[src/rtl/key_mode_controller_pkg.sv]
// ============================================================================
// key_mode_controller_pkg : mode encodings and KEY[1] state type
// Rev 1.0 - initial release
// ============================================================================
`default_nettype none

package key_mode_controller_pkg;

  localparam logic [1:0] MODE_ARITH   = 2'd0;
  localparam logic [1:0] MODE_LOGIC   = 2'd1;
  localparam logic [1:0] MODE_COMPARE = 2'd2;
  localparam logic [1:0] MODE_MAGIC   = 2'd3;

  typedef enum logic [1:0] {
    RELEASED = 2'd0,
    PRESSED  = 2'd1,
    HELD     = 2'd2
  } key1_state_t;

endpackage

`default_nettype wire

[src/rtl/key_debouncer.sv]
// ============================================================================
// key_debouncer : 2-flop sync, debounce counter and registered press pulse
// Rev 1.0 - initial release
// ============================================================================
`default_nettype none

module key_debouncer #(
  parameter int DEBOUNCE_CYCLES = 500000
) (
  input  logic clk,
  input  logic rst_n,
  input  logic i_key_n,
  output logic o_level,
  output logic o_press
);

  localparam int CNT_W = $clog2(DEBOUNCE_CYCLES + 1);

  logic [1:0]       r_sync;
  logic             r_level;
  logic             r_level_q;
  logic             r_press;
  logic [CNT_W-1:0] r_cnt;
  logic             w_differ;

  assign w_differ = (r_sync[1] != r_level);

  always_ff @(posedge clk) begin
    if (!rst_n) begin
      r_sync    <= 2'b11;
      r_level   <= 1'b1;
      r_level_q <= 1'b1;
      r_press   <= 1'b0;
      r_cnt     <= '0;
    end else begin
      r_sync    <= {r_sync[0], i_key_n};
      r_level_q <= r_level;
      // Pulse one cycle after the debounced level falls.
      r_press   <= r_level_q & ~r_level;
      if (!w_differ) begin
        r_cnt <= '0;
      end else if (r_cnt == CNT_W'(DEBOUNCE_CYCLES - 1)) begin
        r_level <= r_sync[1];
        r_cnt   <= '0;
      end else begin
        r_cnt <= r_cnt + 1'b1;
      end
    end
  end

  assign o_level = r_level;
  assign o_press = r_press;

endmodule

`default_nettype wire

[src/rtl/key_mode_controller.sv]
// ============================================================================
// key_mode_controller : debounced KEY inputs driving the calculator MODE select
// Rev 1.0 - initial release
// ============================================================================
`default_nettype none

module key_mode_controller
  import key_mode_controller_pkg::*;
#(
  parameter int DEBOUNCE_CYCLES = 500000,
  parameter int HOLD_CYCLES     = 50000000
) (
  input  logic       CLK,
  input  logic       RESET_N,
  input  logic [1:0] KEY,
  output logic [1:0] MODE,
  output logic [1:0] KEY_PRESS,
  output logic       MODE_CHANGED
);

  localparam int HOLD_W = $clog2(HOLD_CYCLES + 1);

  logic [1:0]        w_level;
  logic [1:0]        w_press;
  logic              w_unused_level0;
  key1_state_t       r_state;
  key1_state_t       w_state_nxt;
  logic [HOLD_W-1:0] r_hold;
  logic [HOLD_W-1:0] w_hold_nxt;
  logic              w_short;
  logic              w_long;
  logic [1:0]        r_mode;
  logic [1:0]        w_mode_nxt;
  logic              r_mode_changed;

  generate
    for (genvar gi = 0; gi < 2; gi++) begin : g_key
      key_debouncer #(
        .DEBOUNCE_CYCLES(DEBOUNCE_CYCLES)
      ) u_deb (
        .clk     (CLK),
        .rst_n   (RESET_N),
        .i_key_n (KEY[gi]),
        .o_level (w_level[gi]),
        .o_press (w_press[gi])
      );
    end
  endgenerate

  // KEY[0] acts only on its press pulse; its level is not needed here.
  assign w_unused_level0 = w_level[0];

  always_comb begin
    w_state_nxt = r_state;
    w_hold_nxt  = r_hold;
    w_short     = 1'b0;
    w_long      = 1'b0;
    case (r_state)
      RELEASED: begin
        if (!w_level[1]) begin
          w_state_nxt = PRESSED;
          w_hold_nxt  = '0;
        end
      end
      PRESSED: begin
        // A release on the terminal count still counts as a short press.
        if (w_level[1]) begin
          w_short     = 1'b1;
          w_state_nxt = RELEASED;
        end else if (r_hold == HOLD_W'(HOLD_CYCLES - 1)) begin
          w_long      = 1'b1;
          w_state_nxt = HELD;
        end else begin
          w_hold_nxt = r_hold + 1'b1;
        end
      end
      HELD: begin
        if (w_level[1]) begin
          w_state_nxt = RELEASED;
        end
      end
      default: w_state_nxt = RELEASED;
    endcase
  end

  always_comb begin
    w_mode_nxt = r_mode;
    if (w_long) begin
      w_mode_nxt = MODE_ARITH;
    end else if (w_press[0] && !w_short) begin
      w_mode_nxt = r_mode + 2'd1;
    end else if (w_short && !w_press[0]) begin
      w_mode_nxt = r_mode - 2'd1;
    end
  end

  always_ff @(posedge CLK) begin
    if (!RESET_N) begin
      r_state        <= RELEASED;
      r_hold         <= '0;
      r_mode         <= MODE_ARITH;
      r_mode_changed <= 1'b0;
    end else begin
      r_state        <= w_state_nxt;
      r_hold         <= w_hold_nxt;
      r_mode         <= w_mode_nxt;
      r_mode_changed <= (w_mode_nxt != r_mode);
    end
  end

  assign MODE         = r_mode;
  assign KEY_PRESS    = w_press;
  assign MODE_CHANGED = r_mode_changed;

endmodule

`default_nettype wire

[config.mk]
export PLATFORM = ihp-sg13g2
export DESIGN_NAME = key_mode_controller
export DESIGN_NICKNAME = d
export VERILOG_FILES = /design/src/rtl/key_mode_controller_pkg.sv /design/src/rtl/key_debouncer.sv /design/src/rtl/key_mode_controller.sv
export SDC_FILE = /design/constraint.sdc
export NUM_CORES = 1
export LEC_CHECK = 0
export ABC_CLOCK_PERIOD_IN_PS = 3510
export BUFFER_PORTS_ARGS = -buffer_cell sg13g2_buf_2
export CAP_MARGIN = 20
export CORE_MARGIN = 20
export CORE_UTILIZATION = 30
export DETAILED_ROUTE_END_ITERATION = 6
export SLEW_MARGIN = 20
export SYNTH_ARGS = -nofsm -noshare
export SYNTH_HDL_FRONTEND = slang
export SYNTH_SLANG_ARGS = --single-unit
[constraint.sdc]
create_clock -name CLK -period 3.51 [get_ports CLK]
set_clock_uncertainty 0.2 [all_clocks]
set_input_delay 0.351 -clock CLK [delete_from_list [all_inputs] [get_ports CLK]]
set_output_delay 0.351 -clock CLK [all_outputs]
set_load 0.01 [all_outputs]
==> impl_metrics.toml, run 1 <==
[run_status]
status = "complete, but fails checks"
violations = "max-fanout violations"

[hold_path]
hold_path_depth = 2
holdCritStartpoint = "KEY[0]"
hp-class = "in -> reg"
holdPathEnd = "g_key[0].u_deb.r_sync[0]"

[setup_path]
cp_cell_sequence = "nand4_1 > nor4_1 > nand4_1 > nand2b_1 > a21oi_1"
path_buf_inv = 0
r2r-start = "r_hold[0]"
r2r_end = "r_state[1]"
critical-path-top-delay-family = "simple AND/OR/NAND/NOR gates"
crit_path_frequent_cell = "nand4_1"
start_kind = "flip-flop"
crit_cells = 5
r2r_cells = 5
crit_arrival_ps = 1920
worstPathMaxFanout = 8
r2r_slack_ps = 1570
slowest_delay_ps = 490
slowest_stage = "nand4_1"
path_class = "reg -> reg"
end_kind = "flip-flop"
required_ps = 3480

[sta]
worstMarginPinSlew_ps = 490.7
max_slew_margin_pct = 80.43
fin_setup_tns_ps = 0
post-route-period-util_pct = 55.37
slew_violations = 0
hold_viol_final = 0
setup_violations = 0
fanout_violations = 1
post-route-min-period_ps = 1944
rsz0062_at_grt = "no"
fmax_mhz = 514.5

[place]
place.gp.congestion = 0.4531
placedCellCount = 532
io_buffers = 8
dp_hpwl_um = 8182

[route]
firstDrtPassIters = 4
drtAntennaViolNets = 0
wire_per_inst_um = 20.15
viasPerCell = 5.828
route.detailed.drc = 0
wl_metal2_um = 6207
wl_metal3_um = 4675
drt_iter0_drc = 164
route.vias.total = 3211
postRouteWirelength_um = 11100
route.metal4.wl_um = 215

[floorplanning]
row_count = 41
die_w_um = 200.1
tapCellCount = 0
num_io_pins = 9
initial_core_util_pct = 31.03
coreArea_um2 = 24770
fp.dieH_um = 200.1
die_area_um2 = 40030

[grt]
grt_first_pass_wirelength_um = 18540
track_usage_pct = 3.941
antenna_found_initial = 0
grt_overflow_total = 0
grt_max_degree = 17
grt_pass1_vias = 3217

[power_and_ir_drop]
power_frac_seq_pct = 54.9
p_comb_share_pct = 1.1
ir_drop_mv = 5.720
internal_power_uw = 1898
power.density_nw_per_um2 = 247.9
p_switching_uw = 307.6
p_sw_share_pct = 13.94
clkPwrFrac_pct = 43.9
leakage_uw = 1.031

[finish]
final_cells = 551
multi_input_area_um2 = 3404
layout-drive-gt1-share_pct = 5.263
nets = 556
area_delta_synth_final_pct = 15.79
final_cell_mix = "dfrbpq_1 (79), tiehi (79), nor2_1 (67)"
fill_cells = 1569
final-seq-area_um2 = 3870
antennaDiodeCount = 0

[synth]
synth_area_um2 = 7688
synthXorXnorAreaFrac_pct = 7.930
synthFlopType = "dfrbpq_1"
yosys.area_share.simple_pct = 28.98
synth_seq_cells = 79
synth.avg_cell_area_um2 = 16.53
synth_compound_gate_area_share_pct = 4.530
syn_inst = 465
synth_comb_area_leader = "simple AND/OR/NAND/NOR gates"
muxShareOfSynthArea_pct = 2.832
synth_warnings = 1
yosysSeqAreaShare_pct = 50.34
synth_cell_types = 31

[cts]
clock_sinks = 79
cts_setup_buffers = 0
worstSkewPairLatency_ps = 300
hold_buffers = 0
numCtsBuffers = 17
cts_buffer_depth = 2
ctsResizeCount = 0
root_buffer = "buf_8"
cts_tree = "built"
htreeDepth = 4
clkTransAtPathRegs_ps = 30

[job]
max_cap_violations = 0
## how the worst max path moves through the flow
stage                     startpoint         end  slack, ps
after floorplan           r_hold[14]   r_hold[1]       2050
after global placement     r_hold[0]  r_state[1]       1640
after detailed placement   r_hold[0]  r_state[1]       1600
after CTS                  r_hold[0]  r_state[1]       1570
after global routing       r_hold[0]     MODE[1]       1400
final                      r_hold[0]  r_state[1]       1570
## state kept, by name (all words and copies together), names as in the netlist, 2 cells and up
name and cells:
MODE 2, g_key.u_deb.o_level 2, g_key.u_deb.o_press 2, g_key.u_deb.r_cnt 38, g_key.u_deb.r_level_q 2, g_key.u_deb.r_sync 4
r_hold 26, r_state 2
## metal layers
| layer | track usage [%] | share of wire, % | vias up |
|---|---|---|---|
| Metal1 | - | - | 1738 |
| Metal2 | 10.12 | 56 | 1408 |
| Metal3 | 6.089 | 42 | 61 |
| Metal4 | 0 | 1.9 | 4 |
| Metal5 | 0 | 0.036 | - |
## cell type report
cell class | instances | area share, %
Sequential cell | 79 | 43.48
Multi-Input combinational cell | 333 | 38.24
Clock buffer | 17 | 8.418
Tie cell | 79 | 6.441
Timing Repair Buffer | 26 | 2.385
Inverter | 16 | 0.9784
Clock inverter | 1 | 0.06115
## cell usage after synthesis, types with 9 or more instances
cell,number,area [µm²]
inv_1,16,87.09
dfrbpq_1,79,3870
nand2b_1,13,117.9
nand3_1,24,217.7
a21oi_1,17,154.2
nor2_1,67,486.3
nor3_1,15,136.1
nand4_1,23,250.4
xnor2_1,16,232.2
buf_1,21,152.4
and2_1,19,172.4
buf_2,11,99.79
nor4_1,15,163.3
xor2_1,26,377.4
and4_1,9,130.6
o21ai_1,15,136.1
mux2_1,12,217.7
nand2_1,31,225.0
## power by group through the flow
stage          registers (µW)  clock network [µW]  logic, µW
2_1_floorplan            1220                   0       19.1
3_3_place_gp             1220                   0       22.8
3_5_place_dp             1220                   0       23.1
4_1_cts                  1210                 989       23.3
5_1_grt                  1210                1020       29.3
6_report                 1210                 970       25.0
## stage by stage
step | area [µm²] | hold WS (ps) | setup slack [ps] | util (%) | power [µW]
floorplan | 8254 | 40.33 | 2047 | - | 1241
global placement | 8130 | 48.27 | 1637 | 32.82 | 1245
detailed placement | 8130 | 54.93 | 1595 | 32.82 | 1246
CTS | 8885 | 2.944 | 1570 | 35.87 | 2224
global route | 8901 | 3.294 | 1395 | 35.93 | 2265
finish | 8901 | 17.21 | 1566 | 35.93 | 2207
## cells by family after synthesis
family / count (synthesis)
mux: 12
buf+inv: 52
other cells: 1
simple gates: 242
xor+xnor: 42
flops: 79
compound gates: 37
No activity file was read; power rests on OpenSTA's default activity.
==> inputs of run 2 (changes only) <==
--- a/config.mk
+++ b/config.mk
@@ -5,7 +5,7 @@
 export SDC_FILE = /design/constraint.sdc
 export NUM_CORES = 1
 export LEC_CHECK = 0
-export ABC_CLOCK_PERIOD_IN_PS = 3510
+export ABC_CLOCK_PERIOD_IN_PS = 1720
 export BUFFER_PORTS_ARGS = -buffer_cell sg13g2_buf_2
 export CAP_MARGIN = 20
 export CORE_MARGIN = 20
==> constraint.sdc (replaced) <==
create_clock -name CLK -period 1.72 [get_ports CLK]
set_clock_uncertainty 0.2 [all_clocks]
set_input_delay 0.172 -clock CLK [delete_from_list [all_inputs] [get_ports CLK]]
set_output_delay 0.172 -clock CLK [all_outputs]
set_load 0.01 [all_outputs]
==> impl_metrics.toml, run 2 (synthesis gave the netlist of run 1 again) <==
[route]
wl_metal2_um = 5880
drt_iter0_drc = 138
wire_per_inst_um = 20.00
firstDrtPassIters = 4
drtAntennaViolNets = 0
route.detailed.drc = 0
postRouteWirelength_um = 11280
wl_metal3_um = 4682
route.metal4.wl_um = 707
route.vias.total = 3269
viasPerCell = 5.796

[sta]
fmax_mhz = 612.8
setup_violations = 0
fanout_violations = 1
hold_viol_final = 0
post-route-min-period_ps = 1632
fin_setup_tns_ps = 0
worstMarginPinSlew_ps = 369.8
slew_violations = 0
max_slew_margin_pct = 85.25
post-route-period-util_pct = 94.88

[run_status]
violations = "max-fanout violations"
status = "complete, but fails checks"

[setup_path]
crit_arrival_ps = 1590
critical-path-top-delay-family = "simple AND/OR/NAND/NOR gates"
path_class = "reg -> reg"
slowest_stage = "nor4_2"
start_kind = "flip-flop"
end_kind = "flip-flop"
slowest_delay_ps = 350
crit_path_frequent_cell = "nand4_1"
path_buf_inv = 0
worstPathMaxFanout = 7
required_ps = 1680
cp_cell_sequence = "nand4_1 > nor4_2 > nand4_1 > or3_1 > a21oi_1"

[place]
dp_hpwl_um = 8415
io_buffers = 8
place.gp.congestion = 0.4594

[finish]
multi_input_area_um2 = 3417
utilization_pct = 36.60
layout-drive-gt1-share_pct = 6.560
fill_cells = 1563
area_delta_synth_final_pct = 17.94
top_register = "g_key.u_deb.r_cnt"
antennaDiodeCount = 0
largest_register_ffs = 38
top_regs = "g_key.u_deb.r_cnt: 38 flops, r_hold: 26 flops, g_key.u_deb.r_sync: 4 flops"
nets = 569
final_cell_mix = "dfrbpq_1 (79), tiehi (79), nor2_1 (67)"
final-seq-area_um2 = 3870

[power_and_ir_drop]
leakage_uw = 1.024
power.density_nw_per_um2 = 495.6
total_power_uw = 4493
ir_drop_mv = 4.523

[floorplanning]
row_count = 41
initial_core_util_pct = 31.03
coreArea_um2 = 24770
die_area_um2 = 40030
fp.dieH_um = 200.1
tapCellCount = 0
die_w_um = 200.1
num_io_pins = 9

[grt]
antenna_found_initial = 0
grt_first_pass_wirelength_um = 18530
grt_max_degree = 17
grt_overflow_total = 0
grt_pass1_vias = 3276
track_usage_pct = 4.019

[cts]
cts_tree = "built"
htreeDepth = 4
numCtsBuffers = 17
clock_sinks = 79
clkTransAtPathRegs_ps = 30
worstSkewPairLatency_ps = 290
root_buffer = "buf_8"
cts_buffer_depth = 2

[job]
max_cap_violations = 0

[hold_path]
hp-class = "reg -> reg"
run 2: cell count changes in the layout (fill, tap and decap cells not counted), sizes merged:
cell | before | now
buf | 42 | 52
dlygate4sd3 | 1 | 4
run 2: path summary, 6_finish.rpt:
kind,cells past startpoint,slack (ps),startpoint,end
setup reg to reg,5,90,r_hold[7],r_hold[15]
setup / recovery,5,90,r_hold[7],r_hold[15]
hold / removal,2,50,g_key[0].u_deb.r_level_q,g_key[0].u_deb.o_press
hold reg to reg,2,50,g_key[0].u_deb.r_level_q,g_key[0].u_deb.o_press
run 2: power by group:
part / switching (µW) / internal (µW) / total [µW]
combinational: 41.3 / 16.0 / 57.3
sequential: 2.20 / 2470 / 2470
clock: 571 / 1390 / 1960
total: 614 / 3880 / 4490
run 2: layer usage:
metal / vias up / global-route usage (%) / part of all wire (%)
Metal5: - / 0 / 0.098
Metal3: 103 / 6.297 / 42
Metal2: 1407 / 10.07 / 52
Metal1: 1756 / - / -
Metal4: 3 / 0.1340 / 6.3
run 2: area by class of cell:
type	count	area share, %
Clock inverter	1	0.06004
Inverter	16	0.9606
Tie cell	79	6.324
Clock buffer	17	8.265
Sequential cell	79	42.69
Multi-Input combinational cell	333	37.68
Timing Repair Buffer	39	4.022
run 2: what timing repair did:
action / in CTS / in global routing
hold buffers: 4 / 0
setup buffers: 0 / 1
endpoints found under the hold margin: 6 / 0
resized for setup: 0 / 3
endpoints found under the setup margin: 0 / 13
run 2: metrics by stage:
stage / setup WS [ps] / cells / instance area (µm²) / hold slack, ps
after floorplan: 256.6 / 543 / 8254 / 40.33
after CTS: 46.08 / 563 / 9038 / 43.89
after detailed placement: 94.66 / 541 / 8217 / 52.09
after global placement: 152.5 / 541 / 8217 / 49.39
after global routing: -23.72 / 564 / 9067 / 66.58
final: 88.10 / 564 / 9067 / 52.77
run 2: tightest hold or removal path, stage by stage, from the launching register on:
cell	delay (ps)
dfrbpq_1	160
inv_1	30
nor2_1	30
==> inputs of run 3 (changes only) <==
--- a/config.mk
+++ b/config.mk
@@ -14,4 +14,5 @@
 export SLEW_MARGIN = 20
 export SYNTH_ARGS = -nofsm -noshare
 export SYNTH_HDL_FRONTEND = slang
+export SYNTH_HIERARCHICAL = 1
 export SYNTH_SLANG_ARGS = --single-unit
==> impl_metrics.toml, run 3 <==
[synth]
ys_top_cells_by_area = "dfrbpq_1 (53%), xnor2_1 (4.8%), nor2_1 (4.6%), xor2_1 (4.6%), nand3_1 (3.6%)"
synth_seq_cells = 79
yosys.area.top_type = "dfrbpq_1"
yosysSeqAreaShare_pct = 53.50
synth.avg_cell_area_um2 = 17.91
synth_area_um2 = 7234
synthTopCellsByCount = "dfrbpq_1 (79), nor2_1 (46), nand3_1 (29)"
syn_inst = 404
synthFlopType = "dfrbpq_1"
synth_cell_types = 27
synth_most_common_cell = "dfrbpq_1"
synth.top_cell.area_share_pct = 53.50
synth_warnings = 5

[route]
route.metal4.wl_um = 41
postRouteWirelength_um = 9989
firstDrtPassIters = 4
wl_metal3_um = 4038
drtAntennaViolNets = 0
wl_metal2_um = 5909
route.detailed.drc = 0
drt_iter0_drc = 143
route.vias.total = 2872
wire_per_inst_um = 18.92
viasPerCell = 5.439

[cts]
worstSkewPairLatency_ps = 300
root_buffer = "buf_8"
numCtsBuffers = 17
clock_sinks = 79
cts_tree = "built"
clkTransAtPathRegs_ps = 30
ctsResizeCount = 0
cts_buffer_depth = 2
htreeDepth = 4

[place]
place.gp.congestion = 0.4783
dp_hpwl_um = 7540
io_buffers = 8
placedCellCount = 504

[setup_path]
worstPathMaxFanout = 8
r2r-start = "r_hold[1]"
r2r_end = "r_hold[15]"
r2r_cells = 6
start_kind = "flip-flop"
crit_path_frequent_cell = "nand4_1"
cp_cell_sequence = "nand4_1 > buf_1 > nor4_2 > nand4_1 > or3_1 > a21oi_1"
required_ps = 1680
r2r_slack_ps = 120
slowest_stage = "nor4_2"
crit_arrival_ps = 1560
path_class = "reg -> reg"
slowest_delay_ps = 340
end_kind = "flip-flop"

[sta]
setup_violations = 0
fmax_mhz = 626.3
slew_violations = 0
rsz0062_at_grt = "no"
worstMarginPinSlew_ps = 384.0
fanout_violations = 1
fin_setup_tns_ps = 0
max_slew_margin_pct = 84.69
post-route-min-period_ps = 1597
post-route-period-util_pct = 92.83
hold_viol_final = 0

[finish]
utilization_pct = 37.11
top_register = "g_key.u_deb/r_cnt"
nets = 533
largest_register_ffs = 38
top_regs = "g_key.u_deb/r_cnt: 38 flops, r_hold: 26 flops, g_key.u_deb/r_sync: 4 flops"
final_cell_mix = "dfrbpq_1 (79), tiehi (79), nor2_1 (46)"
layout-drive-gt1-share_pct = 7.576
antennaDiodeCount = 0
area_delta_synth_final_pct = 20.27
final_cells = 528
fill_cells = 1487

[power_and_ir_drop]
leakage_uw = 0.9610
p_sw_share_pct = 13.53
ir_drop_mv = 4.106
p_comb_share_pct = 1.1
internal_power_uw = 3876
power.density_nw_per_um2 = 515.4
p_switching_uw = 606.8
total_power_uw = 4484
power_frac_seq_pct = 55.2
clkPwrFrac_pct = 43.7

[floorplanning]
die_area_um2 = 38140
num_io_pins = 9
coreArea_um2 = 23440
initial_core_util_pct = 30.86
die_w_um = 195.3
row_count = 40
tapCellCount = 0
fp.dieH_um = 195.3

[grt]
grt_max_degree = 17
grt_pass1_vias = 2911
grt_first_pass_wirelength_um = 16770
antenna_found_initial = 0
track_usage_pct = 3.734
grt_overflow_total = 0

[job]
max_cap_violations = 0

[hold_path]
holdCritStartpoint = "g_key[1].u_deb/r_level_q"
holdPathEnd = "g_key[1].u_deb/o_press"
hp-class = "reg -> reg"
hold_path_depth = 2

[run_status]
violations = "max-fanout violations"
status = "complete, but fails checks"
==> run 3: cell count changes in the layout (fill, tap and decap cells not counted), moves of 10 or more <==
cell | before | now
o21ai_1 | 15 | 25
nor2_1 | 67 | 46
mux2_1 | 12 | 0
or3_1 | 5 | 19
and2_1 | 19 | 9
==> run 3: layout make-up <==
type | count | area, µm² | share of cell area [%]
Sequential cell | 79 | 3870 | 44.48
Multi-Input combinational cell | 295 | 3054 | 35.10
Tie cell | 79 | 573.4 | 6.590
Clock buffer | 17 | 749.3 | 8.613
Timing Repair Buffer | 44 | 377.4 | 4.338
Clock inverter | 1 | 5.443 | 0.06257
Inverter | 13 | 70.76 | 0.8133
==> run 3: worst max path at each step <==
stage | endpoint | depth (start not counted) | slack [ps] | start
global placement | r_hold[13] | 8 | 130 | r_hold[1]
detailed placement | r_hold[6] | 8 | 80 | r_hold[1]
CTS | r_hold[6] | 8 | 80 | r_hold[1]
global route | r_hold[15] | 6 | 0.5 | r_hold[1]
floorplan | r_hold[7] | 7 | 250 | r_hold[1]
finish | r_hold[15] | 6 | 120 | r_hold[1]
==> run 3: worst max-delay path, delay by kind of cell (launching register included) <==
kind            cells  cell delay [ps]
flops               1              230
compound gates      1               70
buf+inv             1              130
simple gates        4              850
==> run 3: cells by family (layout without fill, tap and decap cells) <==
family,after synthesis,in the layout,synth area share [%]
AO/OA/AOI/OAI,45,45,5.643
buffers and inverters,27,75,3.988
other,3,79,0.3010
XOR/XNOR,47,47,9.431
flip-flops,79,79,53.50
AND/OR/NAND/NOR,203,203,27.14
==> run 3: power by group through the flow <==
stage | Clock (µW) | Combinational [µW] | Sequential (µW)
floorplan | 0 | 34.0 | 2490
global route | 2060 | 58.9 | 2470
finish | 1960 | 50.6 | 2470
CTS | 2010 | 48.7 | 2470
global placement | 0 | 42.3 | 2490
detailed placement | 0 | 43.1 | 2490
==> run 3: timing repair <==
| item | 4_1_cts | 5_1_grt |
|---|---|---|
| endpoints found under the setup margin | 0 | 8 |
| setup buffers | 0 | 2 |
| endpoints found under the hold margin | 6 | 0 |
| hold buffers | 4 | 0 |
==> run 3: routing by layer <==
layer	track usage (%)	part of all wire, %	up-vias
Metal2	9.775	59	1236
Metal4	0	0.41	0
Metal1	-	-	1625
Metal3	5.628	40	11
Metal5	0	0	-
==> run 3: metrics by stage <==
step                      hold WS, ps  worst slack, ps  area (µm²)
after detailed placement        46.94            84.83        7865
final                           52.60            123.3        8700
after global placement          45.74            125.8        7865
after CTS                       54.40            75.25        8686
after floorplan                 40.13            254.3        7786
after global routing            66.88           0.4767        8700
